$ cat config.mk
export PLATFORM = ihp-sg13g2
export DESIGN_NAME = mem_port_arbiter_flat
export DESIGN_NICKNAME = d
export VERILOG_FILES = /design/src/rtl/mem_port_arbiter_if.sv /design/src/rtl/mem_port_arbiter.sv /design/src/flat_wrapper.sv
export SDC_FILE = /design/constraint.sdc
export NUM_CORES = 1
export LEC_CHECK = 0
export ABC_CLOCK_PERIOD_IN_PS = 900
export BUFFER_PORTS_ARGS = -buffer_cell sg13g2_buf_2
export CAP_MARGIN = 0
export CORE_UTILIZATION = 40
export DETAILED_ROUTE_END_ITERATION = 10
export PLACE_DENSITY = 0.71
export SLEW_MARGIN = 5
export SYNTH_ARGS = -nofsm -noshare
export SYNTH_HDL_FRONTEND = slang
export SYNTH_SLANG_ARGS = --single-unit
$ cat constraint.sdc
create_clock -name clock -period 0.9 [get_ports clock]
set_input_delay 0.18 -clock clock [delete_from_list [all_inputs] [get_ports clock]]
set_output_delay 0.18 -clock clock [all_outputs]
set_load 0.01 [all_outputs]
$ cat src/rtl/mem_port_arbiter_if.sv
// rtl/mem_port_arbiter_if.sv - fetch, load/store and memory-port signals of the shared port arbiter
interface mem_port_arbiter_if #(
  parameter int ADDR_W = 32,
  parameter int DATA_W = 32
);
  logic              i_req;
  logic [ADDR_W-1:0] i_addr;
  logic              i_gnt;
  logic              i_rvalid;
  logic [DATA_W-1:0] i_rdata;

  logic              d_req;
  logic              d_we;
  logic [ADDR_W-1:0] d_addr;
  logic [DATA_W-1:0] d_wdata;
  logic [2:0]        d_funct3;
  logic              d_gnt;
  logic              d_rvalid;
  logic [DATA_W-1:0] d_rdata;

  logic              m_req;
  logic              m_we;
  logic [ADDR_W-1:0] m_addr;
  logic [DATA_W-1:0] m_wdata;
  logic [2:0]        m_funct3;
  logic              m_ack;
  logic [DATA_W-1:0] m_rdata;

  // master: the arbiter itself; slave: the requesters and memory around it
  modport master (
    input  i_req, i_addr, d_req, d_we, d_addr, d_wdata, d_funct3, m_ack, m_rdata,
    output i_gnt, i_rvalid, i_rdata, d_gnt, d_rvalid, d_rdata,
    output m_req, m_we, m_addr, m_wdata, m_funct3
  );

  modport slave (
    output i_req, i_addr, d_req, d_we, d_addr, d_wdata, d_funct3, m_ack, m_rdata,
    input  i_gnt, i_rvalid, i_rdata, d_gnt, d_rvalid, d_rdata,
    input  m_req, m_we, m_addr, m_wdata, m_funct3
  );
endinterface

$ cat src/rtl/mem_port_arbiter.sv
// rtl/mem_port_arbiter.sv - serialises fetch and load/store onto one memory port, data first with a fetch anti-starvation streak limit
module mem_port_arbiter #(
  parameter int ADDR_W       = 32,
  parameter int DATA_W       = 32,
  parameter int MAX_D_STREAK = 4
) (
  input  logic                clock,
  input  logic                reset_n,
  mem_port_arbiter_if.master  bus
);
  typedef enum logic {IDLE, BUSY} state_t;

  localparam logic [3:0] STREAK_MAX = 4'(MAX_D_STREAK);

  state_t            r_state;
  logic              r_owner;
  logic [3:0]        r_d_streak;
  logic              r_m_req;
  logic              r_m_we;
  logic [ADDR_W-1:0] r_m_addr;
  logic [DATA_W-1:0] r_m_wdata;
  logic [2:0]        r_m_funct3;
  logic              r_i_rvalid;
  logic              r_d_rvalid;
  logic [DATA_W-1:0] r_i_rdata;
  logic [DATA_W-1:0] r_d_rdata;

  logic w_idle;
  logic w_d_win;
  logic w_i_win;

  // Fetch only overtakes a pending data request once the streak limit is hit
  assign w_idle  = (r_state == IDLE);
  assign w_d_win = w_idle && bus.d_req && !(bus.i_req && (r_d_streak == STREAK_MAX));
  assign w_i_win = w_idle && bus.i_req && !w_d_win;

  always_ff @(posedge clock or negedge reset_n) begin
    if (!reset_n) begin
      r_state    <= IDLE;
      r_owner    <= 1'b0;
      r_d_streak <= 4'd0;
      r_m_req    <= 1'b0;
      r_m_we     <= 1'b0;
      r_m_addr   <= '0;
      r_m_wdata  <= '0;
      r_m_funct3 <= 3'b000;
      r_i_rvalid <= 1'b0;
      r_d_rvalid <= 1'b0;
      r_i_rdata  <= '0;
      r_d_rdata  <= '0;
    end else begin
      r_i_rvalid <= 1'b0;
      r_d_rvalid <= 1'b0;
      case (r_state)
        IDLE: begin
          if (w_d_win) begin
            r_state    <= BUSY;
            r_owner    <= 1'b1;
            r_m_req    <= 1'b1;
            r_m_we     <= bus.d_we;
            r_m_addr   <= bus.d_addr;
            r_m_wdata  <= bus.d_wdata;
            r_m_funct3 <= bus.d_funct3;
            if (!bus.i_req)
              r_d_streak <= 4'd0;
            else if (r_d_streak != STREAK_MAX)
              r_d_streak <= r_d_streak + 4'd1;
          end else if (w_i_win) begin
            r_state    <= BUSY;
            r_owner    <= 1'b0;
            r_m_req    <= 1'b1;
            r_m_we     <= 1'b0;
            r_m_addr   <= bus.i_addr;
            r_m_wdata  <= '0;
            r_m_funct3 <= 3'b010;
            r_d_streak <= 4'd0;
          end
        end
        BUSY: begin
          if (bus.m_ack) begin
            r_state <= IDLE;
            r_m_req <= 1'b0;
            if (r_owner) begin
              r_d_rvalid <= 1'b1;
              if (!r_m_we)
                r_d_rdata <= bus.m_rdata;
            end else begin
              r_i_rvalid <= 1'b1;
              r_i_rdata  <= bus.m_rdata;
            end
          end
        end
        default: r_state <= IDLE;
      endcase
    end
  end

  assign bus.i_gnt    = w_i_win;
  assign bus.d_gnt    = w_d_win;
  assign bus.i_rvalid = r_i_rvalid;
  assign bus.d_rvalid = r_d_rvalid;
  assign bus.i_rdata  = r_i_rdata;
  assign bus.d_rdata  = r_d_rdata;
  assign bus.m_req    = r_m_req;
  assign bus.m_we     = r_m_we;
  assign bus.m_addr   = r_m_addr;
  assign bus.m_wdata  = r_m_wdata;
  assign bus.m_funct3 = r_m_funct3;
endmodule

$ cat src/flat_wrapper.sv
// flat-port wrapper written by rule: the top's interface ports become plain ports
module mem_port_arbiter_flat 
#(
  parameter int ADDR_W       = 32,
  parameter int DATA_W       = 32,
  parameter int MAX_D_STREAK = 4
)
  (clock, reset_n, bus_i_req, bus_i_addr, bus_d_req, bus_d_we, bus_d_addr, bus_d_wdata, bus_d_funct3, bus_m_ack, bus_m_rdata, bus_i_gnt, bus_i_rvalid, bus_i_rdata, bus_d_gnt, bus_d_rvalid, bus_d_rdata, bus_m_req, bus_m_we, bus_m_addr, bus_m_wdata, bus_m_funct3);
  mem_port_arbiter_if #(.ADDR_W(ADDR_W), .DATA_W(DATA_W)) bus_i ();
  input  logic clock;
  input  logic reset_n;
  input wire logic [$bits(bus_i.i_req)-1:0] bus_i_req;
  input wire logic [$bits(bus_i.i_addr)-1:0] bus_i_addr;
  input wire logic [$bits(bus_i.d_req)-1:0] bus_d_req;
  input wire logic [$bits(bus_i.d_we)-1:0] bus_d_we;
  input wire logic [$bits(bus_i.d_addr)-1:0] bus_d_addr;
  input wire logic [$bits(bus_i.d_wdata)-1:0] bus_d_wdata;
  input wire logic [$bits(bus_i.d_funct3)-1:0] bus_d_funct3;
  input wire logic [$bits(bus_i.m_ack)-1:0] bus_m_ack;
  input wire logic [$bits(bus_i.m_rdata)-1:0] bus_m_rdata;
  output wire logic [$bits(bus_i.i_gnt)-1:0] bus_i_gnt;
  output wire logic [$bits(bus_i.i_rvalid)-1:0] bus_i_rvalid;
  output wire logic [$bits(bus_i.i_rdata)-1:0] bus_i_rdata;
  output wire logic [$bits(bus_i.d_gnt)-1:0] bus_d_gnt;
  output wire logic [$bits(bus_i.d_rvalid)-1:0] bus_d_rvalid;
  output wire logic [$bits(bus_i.d_rdata)-1:0] bus_d_rdata;
  output wire logic [$bits(bus_i.m_req)-1:0] bus_m_req;
  output wire logic [$bits(bus_i.m_we)-1:0] bus_m_we;
  output wire logic [$bits(bus_i.m_addr)-1:0] bus_m_addr;
  output wire logic [$bits(bus_i.m_wdata)-1:0] bus_m_wdata;
  output wire logic [$bits(bus_i.m_funct3)-1:0] bus_m_funct3;
  assign bus_i.i_req = bus_i_req;
  assign bus_i.i_addr = bus_i_addr;
  assign bus_i.d_req = bus_d_req;
  assign bus_i.d_we = bus_d_we;
  assign bus_i.d_addr = bus_d_addr;
  assign bus_i.d_wdata = bus_d_wdata;
  assign bus_i.d_funct3 = bus_d_funct3;
  assign bus_i.m_ack = bus_m_ack;
  assign bus_i.m_rdata = bus_m_rdata;
  assign bus_i_gnt = bus_i.i_gnt;
  assign bus_i_rvalid = bus_i.i_rvalid;
  assign bus_i_rdata = bus_i.i_rdata;
  assign bus_d_gnt = bus_i.d_gnt;
  assign bus_d_rvalid = bus_i.d_rvalid;
  assign bus_d_rdata = bus_i.d_rdata;
  assign bus_m_req = bus_i.m_req;
  assign bus_m_we = bus_i.m_we;
  assign bus_m_addr = bus_i.m_addr;
  assign bus_m_wdata = bus_i.m_wdata;
  assign bus_m_funct3 = bus_i.m_funct3;
  mem_port_arbiter #(.ADDR_W(ADDR_W), .DATA_W(DATA_W), .MAX_D_STREAK(MAX_D_STREAK)) u_core (.clock(clock), .reset_n(reset_n), .bus(bus_i));
endmodule
$ cat ihp-sg13g2_excerpts/config.mk
# Excerpt of ihp-sg13g2/config.mk
# A value set with ?= is a default, which the design's own settings replace.
export DONT_USE_CELLS += \
sg13g2_lgcp_1 \
sg13g2_sighold \
sg13g2_slgcp_1 \
sg13g2_dfrbp_2
export MIN_ROUTING_LAYER    ?= Metal2
export MAX_ROUTING_LAYER    ?= Metal5
$ cat ihp-sg13g2_excerpts/tech.lef
# Excerpt of ihp-sg13g2/lef/sg13g2_tech.lef
LAYER Metal2
  TYPE ROUTING ;
  DIRECTION VERTICAL ;
  PITCH 0.48 ;
  WIDTH 0.20 ;
END Metal2
LAYER Metal3
  TYPE ROUTING ;
  DIRECTION HORIZONTAL ;
  PITCH 0.42 ;
  WIDTH 0.20 ;
END Metal3
LAYER Metal4
  TYPE ROUTING ;
  DIRECTION VERTICAL ;
  PITCH 0.48 ;
  WIDTH 0.20 ;
END Metal4
LAYER Metal5
  TYPE ROUTING ;
  DIRECTION HORIZONTAL ;
  PITCH 0.42 ;
  WIDTH 0.20 ;
END Metal5
# Excerpt of ihp-sg13g2/lef/sg13g2_stdcell.lef
SITE CoreSite
  CLASS CORE ;
  SIZE 0.48 BY 3.78 ;
END CoreSite
$ cat ihp-sg13g2_excerpts/setRC.tcl
# Excerpt of ihp-sg13g2/setRC.tcl
# kohm/um and pF/um, for estimates until the routed wires are extracted.
set_layer_rc -layer Metal2 -resistance 2.53519E-03 -capacitance 1.69121E-04
set_layer_rc -layer Metal3 -resistance 1.54329E-03 -capacitance 1.82832E-04
set_layer_rc -layer Metal4 -resistance 6.31424E-04 -capacitance 1.66454E-04
set_layer_rc -layer Metal5 -resistance 6.84051E-04 -capacitance 8.57431E-05
set_wire_rc -signal -resistance 2.07259E-03 -capacitance 1.73072E-04
set_wire_rc -clock -resistance 2.48603E-03 -capacitance 1.44812E-04
$ cat ihp-sg13g2_excerpts/cells.lib
/* Parts of the Liberty data used for synthesis and timing (excerpt, values as in the source).
   Cells: for some kinds of gate, the type with the most instances after synthesis (run 1). It also
   covers part of the worst setup path after synthesis (run 1). Delay tables are given for some arcs
   of that path, cut to the rows and columns near its slews and loads. The other tables are samples,
   cut to their first index points. Other cells, attributes and tables are omitted. */
/* ihp-sg13g2/lib/sg13g2_stdcell_typ_1p20V_25C.lib */
library (sg13g2_stdcell_typ_1p20V_25C) {
  delay_model : table_lookup;
  capacitive_load_unit (1,pf);
  leakage_power_unit : "1pW";
  time_unit : "1ns";
  voltage_unit : "1V";
  nom_temperature : 25;
  nom_voltage : 1.2;
  operating_conditions (sg13g2_stdcell_typ_1p20V_25C) {
    process : 1;
    temperature : 25;
    voltage : 1.2;
  }
  power_lut_template (POWER_7x7ds1) {
    variable_1 : input_transition_time;
    variable_2 : total_output_net_capacitance;
  }
  lu_table_template (TIMING_DELAY_7x7ds1) {
    variable_1 : input_net_transition;
    variable_2 : total_output_net_capacitance;
  }
  power_lut_template (passive_POWER_7x1ds1) {
    variable_1 : input_transition_time;
  }
  cell (sg13g2_and2_1) {
    area : 9.072;
    cell_leakage_power : 137.61;
    pin (X) {
      direction : "output";
      function : "(A*B)";
    }
    pin (A) {
      direction : "input";
      capacitance : 0.00254256;
    }
    pin (B) {
      direction : "input";
      capacitance : 0.00253612;
    }
  }
  cell (sg13g2_buf_16) {
    area : 45.36;
    pin (X) {
      direction : "output";
      function : "A";
      timing () {
        related_pin : "A";
        timing_sense : positive_unate;
        timing_type : combinational;
        cell_fall (TIMING_DELAY_7x7ds1) {
          index_1 ("0.0186, 0.0966");
          index_2 ("0.001, 0.3744, 0.624");
          values ( \
            "0.0631229, 0.12956, 0.165312", \
            "0.100157, 0.167888, 0.203552" \
          );
        }
      }
    }
    pin (A) {
      direction : "input";
      capacitance : 0.0170499;
    }
  }
  cell (sg13g2_dfrbpq_1) {
    area : 48.9888;
    cell_leakage_power : 510.516;
    pin (Q) {
      direction : "output";
      function : "IQ";
      timing () {
        related_pin : "CLK";
        timing_sense : non_unate;
        timing_type : rising_edge;
        cell_fall (TIMING_DELAY_7x7ds1) {
          index_1 ("0.0186, 0.0966");
          index_2 ("0.001, 0.0234");
          values ( \
            "0.154285, 0.209118", \
            "0.191894, 0.246853" \
          );
        }
      }
    }
    pin (CLK) {
      direction : "input";
      capacitance : 0.00276968;
      internal_power () {
        rise_power (passive_POWER_7x1ds1) {
          index_1 ("0.0186, 0.0966");
          values ( \
            "0.0110468, 0.0106605" \
          );
        }
      }
    }
    pin (D) {
      direction : "input";
      capacitance : 0.00141962;
    }
    pin (RESET_B) {
      direction : "input";
      capacitance : 0.00508666;
    }
    ff (IQ,IQN) {
      clear : "RESET_B'";
      clocked_on : "CLK";
      next_state : "D";
    }
  }
  cell (sg13g2_nand2b_2) {
    area : 14.5152;
    pin (Y) {
      direction : "output";
      function : "!(!A_N*B)";
      timing () {
        related_pin : "A_N";
        timing_sense : positive_unate;
        timing_type : combinational;
        cell_fall (TIMING_DELAY_7x7ds1) {
          index_1 ("0.0186, 0.0966");
          index_2 ("0.001, 0.0468, 0.078");
          values ( \
            "0.0842136, 0.188233, 0.254974", \
            "0.122387, 0.226631, 0.293458" \
          );
        }
      }
    }
    pin (A_N) {
      direction : "input";
      capacitance : 0.00219968;
    }
    pin (B) {
      direction : "input";
      capacitance : 0.00561566;
    }
  }
  cell (sg13g2_nor4_2) {
    area : 21.7728;
    pin (Y) {
      direction : "output";
      function : "!(A+B+C+D)";
      timing () {
        related_pin : "D";
        timing_sense : negative_unate;
        timing_type : combinational;
        cell_rise (TIMING_DELAY_7x7ds1) {
          index_1 ("0.0186, 0.0966");
          index_2 ("0.001, 0.0468, 0.078");
          values ( \
            "0.0622659, 0.339914, 0.524625", \
            "0.0865372, 0.365531, 0.550956" \
          );
        }
      }
    }
    pin (A) {
      direction : "input";
      capacitance : 0.00575888;
    }
    pin (B) {
      direction : "input";
      capacitance : 0.00571716;
    }
    pin (C) {
      direction : "input";
      capacitance : 0.00567206;
    }
    pin (D) {
      direction : "input";
      capacitance : 0.00553397;
    }
  }
  cell (sg13g2_o21ai_1) {
    area : 9.072;
    cell_leakage_power : 126.64;
    pin (Y) {
      direction : "output";
      function : "!((A1+A2)*B1)";
      internal_power () {
        related_pin : "B1";
        rise_power (POWER_7x7ds1) {
          index_1 ("0.0186, 0.0966, 0.174");
          index_2 ("0.001, 0.0234");
          values ( \
            "0.00172614, 0.00224959", \
            "0.00156982, 0.00200902", \
            "0.00172095, 0.00186158" \
          );
        }
      }
    }
    pin (A1) {
      direction : "input";
      capacitance : 0.00337155;
    }
    pin (A2) {
      direction : "input";
      capacitance : 0.0033406;
    }
    pin (B1) {
      direction : "input";
      capacitance : 0.00320963;
    }
  }
}
After elaboration in Yosys (flattened, before gate mapping). Index checks and enable logic that the tools add are counted.

Word-level logic and storage cells: 61. Output and inout bits: 137. Bits in writable memories: 0. Flip-flop bits (word level): 141. Memory bits (read-only): 0. Input bits: 137. Memories kept: 0. Bits in latches: 0.

$lt $le $gt $ge: 0. Bitwise logic cells: 3. Add/subtract/negate cells: 1. $mul: 0. Multiplexer cells: 27. Shift-type cells: 0. Equal/unequal tests: 5. Div/mod/pow operators: 0. Reductions and logical operators: 13.

Operators by type and width (number): $mux 32 (4); $mux 4 (4); $mux 1 (15); $mux 3 (2); $ne 3x3->1 const B (2); $reduce_and 3->1 (2); $logic_and 1x1->1 (5); $add 4x1->4 const B (1); $eq 4x3->1 const B (1); $ne 4x3->1 const B (1); $pmux 1 s2 (2); $reduce_and 2->1 (2); $reduce_and 4->1 (1); $not 1->1 (3); $logic_not 1->1 (2); $ne 2x2->1 const B (1); $reduce_bool 2->1 (1).

Longest topological paths before layout. Gate-level depths: netlist (run 1).

Depth after elaboration: 9. Gate-level depth with buffers: 8. Depth with buffers taken out: 4.

Least setup slack after synthesis (run 1). Ideal clock, no wire load.

Path kind: register to register. Start point: register u_core.r_d_streak[0]. End point: register u_core.r_m_wdata[10] (netlist: u_core.bus.m_wdata[10]). Arrival time: 0.858 ns. Required time: 0.781 ns. Setup slack: -0.076 ns. Library setup time: 0.119 ns. Clock period less this slack: 0.976 ns. Buffers on the path: 3. Stages on the path, launching flop included: 8. Cell sequence: dfrbpq_1 -> nand2b_2 -> nor4_2 -> buf_8 -> nor2_2 -> buf_8 -> buf_16 -> a21o_1.

Cells in the longest elaborated chain, start to end: 8. Elaborated cells between the ends (all ways): 9. Those cells by class: eq/ne: 1; mux: 1; reduce/logical: 7.

RTL lines: start, declared (line mem_port_arbiter.sv:17) `logic [3:0] r_d_streak;`; start signal, assigned (line mem_port_arbiter.sv:67) `r_d_streak <= r_d_streak + 4'd1;`; $eq 4x3->1 (*) (line mem_port_arbiter.sv:34) `assign w_d_win = w_idle && bus.d_req && !(bus.i_req && (r_d_streak == STREAK_MAX));`; $logic_and 1x1->1 (*) (line mem_port_arbiter.sv:34); $logic_not 1->1 (*) (line mem_port_arbiter.sv:34); $logic_and 1x1->1 (*) (line mem_port_arbiter.sv:34); $logic_not 1->1 (line mem_port_arbiter.sv:35) `assign w_i_win = w_idle && bus.i_req && !w_d_win;`; $logic_and 1x1->1 (line mem_port_arbiter.sv:35); $reduce_bool 2->1 (no line); $reduce_and 2->1 (no line); end signal, assigned (line mem_port_arbiter.sv:62) `r_m_wdata <= bus.d_wdata;`; end, declared (line mem_port_arbiter.sv:21) `logic [DATA_W-1:0] r_m_wdata;`.

Mark *: on every way between the ends. The rest lies on a longest branch, timed or not. A chain may end at the register's enable or synchronous reset.

Final worst setup path (run 1).
Start point: register u_core.r_d_streak[0]. End point: output port bus_i_gnt.

Cells in the longest elaborated chain, start to end: 6.

RTL lines: $eq 4x3->1 (line mem_port_arbiter.sv:34); $logic_and 1x1->1 (line mem_port_arbiter.sv:34); $logic_not 1->1 (line mem_port_arbiter.sv:34); $logic_and 1x1->1 (line mem_port_arbiter.sv:34); $logic_not 1->1 (line mem_port_arbiter.sv:35); $logic_and 1x1->1 (line mem_port_arbiter.sv:35); end, declared (line flat_wrapper.sv:21) `output wire logic [$bits(bus_i.i_gnt)-1:0] bus_i_gnt;`.

Every way passes these cells.

Use of the excerpt's cells after synthesis (run 1).
Cells by type: dfrbpq_1 (number 141, area of all instances 6907.4 µm²); o21ai_1 (number 70, area of all instances 635.0 µm²); and2_1 (number 68, area of all instances 616.9 µm²); buf_16 (number 2, area of all instances 90.7 µm²); nor4_2 (number 1, area of all instances 21.8 µm²); nand2b_2 (number 1, area of all instances 14.5 µm²); other types (19) (number 206, area of all instances 2783.8 µm²); all cells (number 489, area of all instances 11070.2 µm²).

Cell delays on the worst setup path before layout (run 1). Ideal clock, no wire load.

Path kind: register to register. Launch clock arrival: 0.0000 ns.

Arcs: dfrbpq_1 (pins CLK->Q, edge in and out rise->fall, slew at the input 0.0000 ns, output load 0.0159 pF, arc delay 0.1818 ns); nand2b_2 (pins A_N->Y, edge in and out fall->fall, slew at the input 0.0573 ns, output load 0.0107 pF, arc delay 0.1251 ns); nor4_2 (pins D->Y, edge in and out fall->rise, slew at the input 0.0477 ns, output load 0.0087 pF, arc delay 0.1181 ns); buf_8 (pins A->X, edge in and out rise->rise, slew at the input 0.1377 ns, output load 0.0376 pF, arc delay 0.1215 ns); nor2_2 (pins B->Y, edge in and out rise->fall, slew at the input 0.0372 ns, output load 0.0120 pF, arc delay 0.0403 ns); buf_8 (pins A->X, edge in and out fall->fall, slew at the input 0.0372 ns, output load 0.0556 pF, arc delay 0.0912 ns); buf_16 (pins A->X, edge in and out fall->fall, slew at the input 0.0367 ns, output load 0.0276 pF, arc delay 0.0765 ns); a21o_1 (pins A2->X, edge in and out fall->fall, slew at the input 0.0218 ns, output load 0.0014 pF, arc delay 0.1031 ns).

Arrival time: 0.8576 ns. Required time: 0.7812 ns. Setup slack: -0.0764 ns.

==> results of run 1 <==
synthesized netlist by cell type (3+ instances only):
cell	count	share of area (%)
and2_1	68	5.6
buf_8	8	1.7
buf_2	20	1.6
buf_1	3	0.20
inv_1	6	0.30
a21o_1	37	4.2
mux2_1	64	10
nand2_1	8	0.52
a21oi_1	3	0.25
dfrbpq_1	141	62
buf_4	9	1.2
nor3_1	4	0.33
o21ai_1	70	5.7
a22oi_1	34	3.3
area by class of cell:
type / instances / area (µm²) / share of cell area (%)
Inverter: 7 / 45.4 / 0.251
Clock inverter: 13 / 70.8 / 0.391
Timing Repair Buffer: 495 / 5970 / 33.0
Multi-Input combinational cell: 299 / 3530 / 19.5
Clock buffer: 49 / 1500 / 8.31
Sequential cell: 141 / 6960 / 38.5
worst min-delay path by stage:
stage | startpoint | end | slack (ns)
global route | bus_d_addr[2] | u_core.bus.m_addr[2] | -0.02
floorplan | bus_m_ack | u_core.r_state | 0.25
global placement | u_core.bus.m_funct3[1] | u_core.bus.m_funct3[1] | 0.28
CTS | bus_m_rdata[1] | u_core.bus.i_rdata[1] | 0.002
detailed placement | u_core.bus.m_funct3[1] | u_core.bus.m_funct3[1] | 0.28
finish | bus_i_addr[10] | u_core.bus.m_addr[10] | 0.03
worst max-delay path, cell delays in order (launching register included):
cell and delay [ns]:
dfrbpq_2 0.18, buf_1 0.11, or4_1 0.24, a21oi_2 0.08
buf_2 0.10
sequential cells by signal (all words and copies together), names as in the netlist:
signal and count:
u_core.bus.m_req 1, u_core.bus.m_we 1, u_core.bus.i_rvalid 1, u_core.bus.i_rdata 32, u_core.r_owner 1, u_core.bus.m_wdata 32, u_core.r_d_streak 4, u_core.bus.d_rvalid 1
u_core.bus.d_rdata 32, u_core.bus.m_addr 32, u_core.bus.m_funct3 3, u_core.r_state 1
routing by layer:
| layer | wire length (µm) | share of wire [%] | vias up |
|---|---|---|---|
| Metal2 | 17700 | 55 | 2817 |
| Metal4 | 1120 | 3.5 | 0 |
| Metal3 | 13600 | 42 | 156 |
| Metal5 | 0 | 0 | - |
| Metal1 | - | - | 2865 |
cells in the final DEF (no fill, tap or decap):
master	n
nor2_2	1
nor2_1	1
or4_1	2
nor2b_2	2
buf_1	49
buf_2	292
a21oi_1	2
dfrbpq_1	110
dlygate4sd3_1	100
buf_8	63
and3_1	1
nor3_1	2
and2_1	68
mux2_1	64
inv_4	1
o21ai_1	70
buf_16	25
buf_4	15
or2_1	1
inv_2	1
nand2_1	8
nor4_2	1
nand2b_2	1
a21oi_2	1
a21o_1	37
nand3_1	1
a22oi_1	34
dfrbpq_2	31
nor3_2	2
inv_1	18
repair_timing:
| action | CTS | global route |
|---|---|---|
| pin swaps | 1 | 6 |
| setup buffers | 6 | 5 |
| cloned | 0 | 0 |
| hold buffers | 89 | 11 |
| resized for setup | 21 | 51 |
| endpoints found under the hold margin | 101 | 17 |
| endpoints found under the setup margin | 128 | 154 |
power by group:
part           switching (mW)  internal, mW
logic                    2.93          3.86
clock network            2.32          5.31
registers                1.06          12.1
logic make-up after synthesis:
family | share of synthesized area (%)
and+or+nand+nor | 7.62
muxes | 10.5
buffers and inverters | 5.93
DFF | 62.4
AOI/OAI and AO/OA | 13.6
==> reports/metrics.yaml, run 1 <==
cells_and_area:
  postLayoutCellArea_mm2: 0.0181
  area_growth_pct: 63.4
  drive_gt1_share_pct: 43.4
  stdcell_count: 1004
  finish.net_count: 1130
  postLayoutCoreUtil_pct: 67.0
  fillers: 1132
  antenna_cells: 0
sta:
  hold_viol: 0
  fin_crit_sh_pct: 138
  fin_ws_ns: -0.345
  fin_tns_setup_ns: -9.08
  hold_ws_ns: 0.0313
  drv_fanout: 1
  min_period_ns: 1.25
  slew_violations: 0
  max_freq_mhz: 803
  rsz0062_at_grt: "yes"
  finalSetupViolCount: 75
  worst_pin_slew_ns: 0.259
  maxSlewHeadroom_pct: 89.7
  fin_skew_ns: 0.0306
pwr:
  peakVddDrop_uv: 23900
  p_leak_nw: 776
  p_total_mw: 27.6
  power_density_mw_per_mm2: 1520
synth:
  avgSynthCellArea_um2: 22.6
  yosys_most_used_dff: "dfrbpq_1"
  synth_cell_types: 25
  yosysSeqAreaShare_pct: 62.4
  yosys_warnings: 1
  syn_area_mm2: 0.0111
  syn_nets: 626
  netlist_instances: 489
  synth-seq-cells: 141
routing:
  drtIter0Drc: 268
  drcViolationCount: 0
  ant_nets: 0
  vias: 5838
  wl_mm: 32.4
  wire_per_inst_um: 32.3
  first_pass_iters: 4
  vias_per_cell: 5.81
worst_setup_path:
  rrSetupSlack_ns: -0.19
  timing.rr.end: "u_core.bus.m_wdata[20]"
  cp-start-kind: "flop"
  worstSetupPathType: "flop to primary output"
  r2r_cells: 8
  end_kind: "primary output"
  arrival_ns: 1.07
  r2r_start: "u_core.r_d_streak[0]"
  worstSetupStartpoint: "u_core.r_d_streak[0]"
  critPathMaxFanout: 5
  crit_path_end: "bus_i_gnt"
  required_ns: 0.72
clocking:
  clk_pin_slew_ns: 0.03
  cts.path.max_buffers: 3
  cts-root-buf: "buf_8"
  cts_tree: "built"
  cts_made_buffers: 49
  clock-sinks: 141
  h-tree-depth: 5
  clock_latency_ns: 0.38
floorplan:
  pin_count: 274
  dieHeight_um: 201
  taps: 0
  initial_core_util_pct: 41.0
  die_w_um: 201
  rows: 43
  core_area_mm2: 0.0270
  die-area_mm2: 0.0405
placement:
  pre_cts_ws_ns: -0.338
  gp_congestion: 0.583
  dp_cells: 831
  io_buffers: 273
  dp_hpwl_mm: 22.3
  placed_cell_area_mm2: 0.0144
outcome:
  outcome: "finished, violations left"
  failed_checks: "fanout limit, setup timing"
run:
  drv_cap: 0
global_routing:
  grt_pass1_wl_mm: 46.1
  grt_max_degree: 17
  grt_pass1_vias: 6156
  use_metal2_pct: 25.9
  grt_use_metal4_pct: 0.496
  grtUsagemetal3_pct: 15.1
  grt_overflow_total: 0
  antenna_found_initial: 0
  grtUsageTotal_pct: 10.1
  top_usage_layer: "Metal2"
hold_path:
  worstHoldPathCells: 3
  hold_path.class: "input pin to flop"
Note: power is estimated with default switching activity, not from simulation.
==> run 2: changes to the inputs <==
--- a/config.mk
+++ b/config.mk
@@ -5,12 +5,15 @@
 export SDC_FILE = /design/constraint.sdc
 export NUM_CORES = 1
 export LEC_CHECK = 0
+export ABC_AREA = 1
 export ABC_CLOCK_PERIOD_IN_PS = 900
 export BUFFER_PORTS_ARGS = -buffer_cell sg13g2_buf_2
 export CAP_MARGIN = 0
-export CORE_UTILIZATION = 40
+export CELL_PAD_IN_SITES_DETAIL_PLACEMENT = 0
+export CELL_PAD_IN_SITES_GLOBAL_PLACEMENT = 1
+export CORE_UTILIZATION = 35
 export DETAILED_ROUTE_END_ITERATION = 10
-export PLACE_DENSITY = 0.71
+export PLACE_DENSITY_LB_ADDON = 0.1
 export SLEW_MARGIN = 5
 export SYNTH_ARGS = -nofsm -noshare
 export SYNTH_HDL_FRONTEND = slang
==> run 2 against run 1 <==
  * The flow still finishes with violations (fanout limit, setup timing)
  * Fmax increased by 1.7%
  * Hold slack got worse by 0.018 ns
  * Clock-buffer cell count unchanged
  * Via count increased by 3.4%
  * Sequential power decreased by 4%
  * Non-clock buffer count decreased by 3
  * Register-to-register slack got worse by 0.02 ns
  * Cell area increased by 5.7%
  * Die area increased by 18%
  * Critical endpoint unchanged
  * Largest cell class unchanged
  * Largest power group unchanged
  * Highest routed layer is now Metal5
==> reports/metrics.yaml, run 2 <==
outcome:
  outcome: "finished, violations left"
  failed_checks: "fanout limit, setup timing"
sta:
  maxSlewHeadroom_pct: 90.1  # +0.43 points
  drv_fanout: 1  # unchanged
  hold_ws_ns: 0.0134  # -0.0180 ns
  min_period_ns: 1.22  # -0.0207 ns
  fin_crit_sh_pct: 136  # -2.3 points
  finalSetupViolCount: 135  # +80%
  rsz0062_at_grt: "yes"
  slew_violations: 0  # unchanged
  max_freq_mhz: 817  # +1.7%
  hold_viol: 0  # unchanged
  fin_skew_ns: 0.0187  # -0.0119 ns
  worst_pin_slew_ns: 0.248  # -0.0107 ns
  fin_ws_ns: -0.325  # +0.0207 ns
synth:
  yosys_most_used_dff: "dfrbpq_1"
  synth-compound-area-share_pct: 8.41  # -5.2 points
  ys_top_cells_by_count: "dfrbpq_1, inv_1, nand2_1"
  synthMuxAreaShare_pct: 0  # -10 points
  synth.top_cell.area_share_pct: 58.2  # -4.2 points
  avgSynthCellArea_um2: 16.6  # -26%
  synth_top_area_cell: "dfrbpq_1"
  synthTopCellsByArea: "dfrbpq_1, nand2_1, inv_1"
  synth_simple_gate_area_share_pct: 20.5  # +13 points
  synth_comb_area_leader: "simple AND/OR/NAND/NOR gates"
  synth_cell_types: 23  # -8.0%
  syn_nets: 850  # +36%
  synth-seq-cells: 141  # unchanged
  yosys.area_share.xor_xnor_pct: 0.245  # +0.24 points
  yosysSeqAreaShare_pct: 58.2  # -4.2 points
  yosys_warnings: 1  # unchanged
  netlist_instances: 713  # +46%
  syn_area_mm2: 0.0119  # +7.2%
  yosysMostFrequentCell: "dfrbpq_1"
floorplan:
  rows: 48  # +12%
  die_w_um: 219  # +8.8%
  initial_core_util_pct: 35.6  # -5.4 points
  dieHeight_um: 219  # +8.8%
  die-area_mm2: 0.0480  # +18%
  core_area_mm2: 0.0334  # +24%
  taps: 0  # unchanged
  pin_count: 274  # unchanged
global_routing:
  grt_max_degree: 17  # unchanged
  grtUsageTotal_pct: 8.36  # -1.7 points
  grt_overflow_total: 0  # unchanged
  antenna_found_initial: 0  # unchanged
  grt_pass1_vias: 6598  # +7.2%
  grt_pass1_wl_mm: 45.6  # -0.98%
routing:
  wire_per_inst_um: 24.9  # -23%
  vias_per_cell: 4.91  # -15%
  vias: 6035  # +3.4%
  drtIter0Drc: 175  # -35%
  wl_mm: 30.6  # -5.4%
  drcViolationCount: 0  # unchanged
  ant_nets: 0  # unchanged
  first_pass_iters: 4  # unchanged
worst_setup_path:
  cp-start-kind: "flop"
  critPathTopFamily: "simple AND/OR/NAND/NOR gates"
  r2r_start: "u_core.r_d_streak[3]"
  critPathMostFrequentCell: "nand2_2"
  arrival_ns: 1.04  # -0.03 ns
  crit_chain: "inv_4 > nor2b_2 > nand2_2 > nand2_2 > buf_8 > inv_8 > nor3_2 > buf_2"
  worstSetupStartpoint: "u_core.r_d_streak[3]"
  end_kind: "primary output"
  cpMaxStageDelayCell: "dfrbpq_2"
  worstSetupPathType: "flop to primary output"
  crit_buf_inv: 4  # +2
  slowest_delay_ns: 0.19  # -0.05 ns
  required_ns: 0.72  # about the same
  critPathMaxFanout: 2  # -3
pwr:
  swShare_pct: 23.0  # +0.11 points
  p_leak_nw: 1080  # +39%
  power_density_mw_per_mm2: 1430  # -6.5%
  p_total_mw: 27.3  # -1.2%
  internal-power_mw: 21.0  # -1.3%
  clkPwrFrac_pct: 27.7  # about the same
  p_sw_mw: 6.26  # -0.67%
  pwr-share-seq_pct: 46.7  # -1.0 points
  peakVddDrop_uv: 27400  # +14%
  p_comb_share_pct: 25.6  # +1.0 points
clocking:
  h-tree-depth: 5  # unchanged
  clock_latency_ns: 0.38  # about the same
  cts_tree: "built"
  cts.path.max_buffers: 3  # unchanged
  clk_pin_slew_ns: 0.03  # about the same
  clock-sinks: 141  # unchanged
  cts_made_buffers: 49  # unchanged
  cts-root-buf: "buf_8"
placement:
  dp_hpwl_mm: 23.5  # +5.3%
  gp_congestion: 0.578  # -0.86%
  io_buffers: 273  # unchanged
cells_and_area:
  final_common_cell: "buf_2"
  antenna_cells: 0  # unchanged
  drive_gt1_share_pct: 44.1  # +0.71 points
  area_growth_pct: 61.1
  fillers: 1796  # +59%
  mostFrequentLayoutCells: "buf_2, inv_1, dfrbpq_1"
  finish.net_count: 1354  # +20%
hold_path:
  hold_path.class: "input pin to flop"
  hold_start: "bus_m_rdata[28]"
run:
  drv_cap: 0  # unchanged
[run 2: cell types whose count changed after synthesis, moves of 4 or more]
cell     previous run  this run
nor2_1              1        33
o21ai_1            70        75
nand2_2             0        66
buf_2              20        10
nand2_1             8       107
nor3_1              4         0
nand3_1             1        65
a21oi_1             3        32
and2_1             68         0
inv_1               6       136
a21o_1             37         1
a22oi_1            34         0
buf_4               9        13
mux2_1             64         0
[run 2: area by class of cell]
type	count	area (µm²)	area share, %
Clock inverter	13	70.8	0.370
Multi-Input combinational cell	391	3490	18.2
Timing Repair Buffer	492	6280	32.9
Clock buffer	49	1500	7.86
Sequential cell	141	6970	36.5
Inverter	142	809	4.23
[run 2: worst min-delay path, stage by stage]
cell     delay, ns
buf_2         0.06
inv_1         0.05
a21oi_1       0.06
[run 2: final timing paths]
kind | cells past startpoint | slack, ns | endpoint
worst min-delay path | 3 | 0.01 | u_core.bus.i_rdata[28]
worst max-delay path | 8 | -0.32 | bus_i_gnt
worst min register to register | 2 | 0.28 | u_core.bus.d_rdata[16]
max in group asynchronous | 3 | 0.47 | u_core.bus.m_addr[19]
worst max register to register | 11 | -0.21 | u_core.bus.m_wdata[27]
min in group asynchronous | 2 | 0.11 | u_core.bus.d_rdata[23]
[run 2: power groups by stage]
stage               registers (mW)  logic (mW)  clock network (mW)
finish                        12.7        6.97                7.55
global placement              12.6        6.03                   0
detailed placement            12.6        6.08                   0
floorplan                     12.9        2.22                   0
CTS                           12.6        6.35                7.67
global route                  12.9        7.62                7.98
[run 2: cell families after synthesis]
kind of cell,after synthesis
DFF,141
AOI/OAI and AO/OA,109
buffers and inverters,181
and+or+nand+nor,280
xor gates and xnor gates,2
[run 2: metal layers]
| layer | global-route usage (%) | vias up | wire length (µm) |
|---|---|---|---|
| Metal1 | - | 3332 | - |
| Metal2 | 19.4 | 2677 | 15800 |
| Metal3 | 14.5 | 24 | 14700 |
| Metal4 | 0 | 2 | 159 |
| Metal5 | 0 | - | 20 |
[run 2: metrics by stage]
stage	util, %	instance area, µm²	std cells	TNS (ns)	setup slack, ns
finish	57.3	19100	1228	-13.73	-0.325
floorplan	-	11900	713	-0.0104	-0.0104
global route	57.3	19100	1228	-19.38	-0.396
CTS	55.3	18400	1198	-16.21	-0.335
detailed placement	46.5	15500	1064	-7.84	-0.142
global placement	46.5	15500	1064	-5.30	-0.0840
[run 2: timing repair]
| item | CTS | global route |
|---|---|---|
| setup endpoints to repair | 94 | 184 |
| pin swaps | 34 | 31 |
| setup buffers | 17 | 31 |
| gates resized for setup | 26 | 72 |
| endpoints found under the hold margin | 90 | 3 |
| hold buffers | 64 | 2 |
==> run 3: changes to the inputs <==
--- a/config.mk
+++ b/config.mk
@@ -6,12 +6,12 @@
 export NUM_CORES = 1
 export LEC_CHECK = 0
 export ABC_AREA = 1
-export ABC_CLOCK_PERIOD_IN_PS = 900
+export ABC_CLOCK_PERIOD_IN_PS = 1590
 export BUFFER_PORTS_ARGS = -buffer_cell sg13g2_buf_2
 export CAP_MARGIN = 0
 export CELL_PAD_IN_SITES_DETAIL_PLACEMENT = 0
 export CELL_PAD_IN_SITES_GLOBAL_PLACEMENT = 1
-export CORE_UTILIZATION = 35
+export CORE_UTILIZATION = 40
 export DETAILED_ROUTE_END_ITERATION = 10
 export PLACE_DENSITY_LB_ADDON = 0.1
 export SLEW_MARGIN = 5
==> constraint.sdc (replaced) <==
create_clock -name clock -period 1.59 [get_ports clock]
set_input_delay 0.318 -clock clock [delete_from_list [all_inputs] [get_ports clock]]
set_output_delay 0.318 -clock clock [all_outputs]
set_load 0.01 [all_outputs]
==> run 3 against run 2 <==
  * The run ends with fanout limit unresolved
  * Die area fell by 11%
  * Utilization shrank 2.7 points
  * Combinational power is 58% lower
  * Via count shrank 5.0%
  * Critical path depth decreased by 1
  * Largest power group unchanged
  * Highest routed layer unchanged
==> reports/metrics.yaml, run 3 (synthesis results as in run 2) <==
sta:
  hold_viol: 0  # unchanged
  fin_tns_setup_ns: 0  # +13.73 ns
  finalSetupViolCount: 0  # -100%
  maxSlewHeadroom_pct: 90.5  # +0.41 points
  fin_crit_sh_pct: 88.9
  rsz0062_at_grt: "no"
  worst_pin_slew_ns: 0.238  # -0.0104 ns
  drv_fanout: 1  # unchanged
  max_freq_mhz: 708
  fin_skew_ns: 0.00658  # -0.0121 ns
  min_period_ns: 1.41
  slew_violations: 0  # unchanged
global_routing:
  grt_pass1_wl_mm: 43.0  # -5.7%
  grt_pass1_vias: 6347  # -3.8%
  antenna_found_initial: 0  # unchanged
  grt_overflow_total: 0  # unchanged
  grtUsageTotal_pct: 8.87  # +0.51 points
  grt_max_degree: 17  # unchanged
worst_setup_path:
  timing.rr.end: "u_core.bus.m_wdata[25]"
  critPathMostFrequentCell: "nand2_2"
  crit_chain: "nand2_1 > nor2b_2 > nand2_2 > nand2_2 > inv_2 > nor3_2 > buf_2"
  end_kind: "primary output"
  required_ns: 1.27  # +0.55 ns
  r2r_start: "u_core.r_d_streak[2]"
  rrSetupSlack_ns: 0.33  # +0.54 ns
  r2r_cells: 8  # -3
  cpMaxStageDelayCell: "dfrbpq_1"
  worstSetupPathType: "flop to primary output"
  arrival_ns: 1.10  # +0.06 ns
  critPathMaxFanout: 7  # +5
  cp-start-kind: "flop"
  slowest_delay_ns: 0.23  # +0.04 ns
pwr:
  p_leak_nw: 938  # -13%
  swShare_pct: 23.6  # +0.66 points
  p_comb_share_pct: 20.3  # -5.3 points
  peakVddDrop_uv: 10300  # -62%
  p_total_mw: 14.4  # -47%
  power_density_mw_per_mm2: 899  # -37%
  clkPwrFrac_pct: 29.7  # +2.0 points
  p_sw_mw: 3.40  # -46%
  internal-power_mw: 11.0  # -48%
  pwr-share-seq_pct: 50.0  # +3.3 points
routing:
  first_pass_iters: 4  # unchanged
  drtIter0Drc: 249  # +42%
  ant_nets: 0  # unchanged
  wire_per_inst_um: 26.1  # +4.6%
  vias: 5736  # -5.0%
  drcViolationCount: 0  # unchanged
  vias_per_cell: 5.18  # +5.4%
  wl_mm: 28.9  # -5.7%
cells_and_area:
  multiInputGateArea_mm2: 0.00346  # -0.62%
  antenna_cells: 0  # unchanged
  drive_gt1_share_pct: 37.8  # -6.4 points
  final_common_cell: "buf_2"
  area_growth_pct: 34.6
  fillers: 1681  # -6.4%
  ff_latch_area_mm2: 0.00691  # -0.94%
  mostFrequentLayoutCells: "buf_2, inv_1, dfrbpq_1"
  finish.net_count: 1233  # -8.9%
clocking:
  cts_made_buffers: 49  # unchanged
  h-tree-depth: 5  # unchanged
  cts.path.max_buffers: 3  # unchanged
  cts_setup_buffers: 0  # -17
  cts_resized: 0  # -100%
  holdBufCountCts: 0  # -100%
  clock_latency_ns: 0.37  # about the same
  cts_tree: "built"
  cts-root-buf: "buf_8"
  clk_pin_slew_ns: 0.03  # about the same
  clock-sinks: 141  # unchanged
floorplan:
  taps: 0  # unchanged
  die_w_um: 207  # -5.4%
  core_area_mm2: 0.0292  # -12%
  dieHeight_um: 207  # -5.4%
  initial_core_util_pct: 40.6  # +5.0 points
  die-area_mm2: 0.0430  # -11%
  rows: 45  # -6.3%
  pin_count: 274  # unchanged
placement:
  io_buffers: 273  # unchanged
  gp_congestion: 0.582  # +0.69%
  dp_hpwl_mm: 23.5  # +0.19%
hold_path:
  hold_path.class: "input pin to flop"
  worstHoldPathCells: 2  # -1
  hold_start: "bus_m_ack"
  hold_end: "u_core.r_state"
run:
  drv_cap: 0  # unchanged
outcome:
  outcome: "finished, violations left"
  failed_checks: "fanout limit"
-- run 3: cell types whose count changed in the layout (fill, tap and decap cells not counted), sizes merged --
cell | previous run | this run
dlygate4sd3 | 66 | 0
buf | 475 | 420
-- run 3: final cells by class --
| class | instances | share of cell area (%) |
|---|---|---|
| flip-flops and latches | 141 | 43.2 |
| multi-input cells | 391 | 21.7 |
| repair buffers | 371 | 20.3 |
| clock buffers | 49 | 9.41 |
| inverters | 142 | 5.00 |
| clock inverters | 13 | 0.443 |
-- run 3: how the worst max path moves through the flow --
stage / endpoint / start / slack, ns / depth (start not counted)
3_3_place_gp: u_core.bus.m_wdata[28] / bus_i_req / 0.25 / 9
6_report: bus_i_gnt / u_core.r_d_streak[2] / 0.18 / 7
5_1_grt: bus_i_gnt / u_core.r_d_streak[2] / 0.06 / 7
2_1_floorplan: bus_i_gnt / bus_i_req / 0.42 / 8
4_1_cts: bus_i_gnt / u_core.r_d_streak[2] / 0.16 / 7
3_5_place_dp: u_core.bus.m_wdata[16] / bus_i_req / 0.19 / 9
-- run 3: critical path, delay by kind of cell, from the launching register on --
kind | cells | cell delay (ns)
simple gates | 5 | 0.36
flops | 1 | 0.23
buf+inv | 2 | 0.14
-- run 3: stage by stage --
step | hold WS, ns | std cells | area, µm² | utilization [%] | setup slack (ns)
floorplan | 0.288 | 713 | 11900 | - | 0.417
global placement | 0.278 | 1044 | 14400 | 49.3 | 0.247
detailed placement | 0.281 | 1045 | 14400 | 49.3 | 0.186
CTS | 0.0937 | 1107 | 16000 | 54.7 | 0.161
global route | 0.0946 | 1107 | 16000 | 54.7 | 0.0590
finish | 0.109 | 1107 | 16000 | 54.7 | 0.177
-- run 3: metal layers --
metal | up-vias | GRT usage (%) | wire length (µm)
Metal5 | - | 0 | 9
Metal4 | 3 | 0 | 240
Metal3 | 44 | 15.1 | 13900
Metal2 | 2607 | 20.9 | 14800
Metal1 | 3082 | - | -
-- run 3: power by group through the flow --
stage / clock, mW / combinational (mW) / sequential, mW
3_3_place_gp: 0 / 2.89 / 7.21
6_report: 4.27 / 2.91 / 7.19
4_1_cts: 4.32 / 2.97 / 7.21
3_5_place_dp: 0 / 2.96 / 7.22
5_1_grt: 4.50 / 3.23 / 7.30
2_1_floorplan: 0 / 1.25 / 7.33
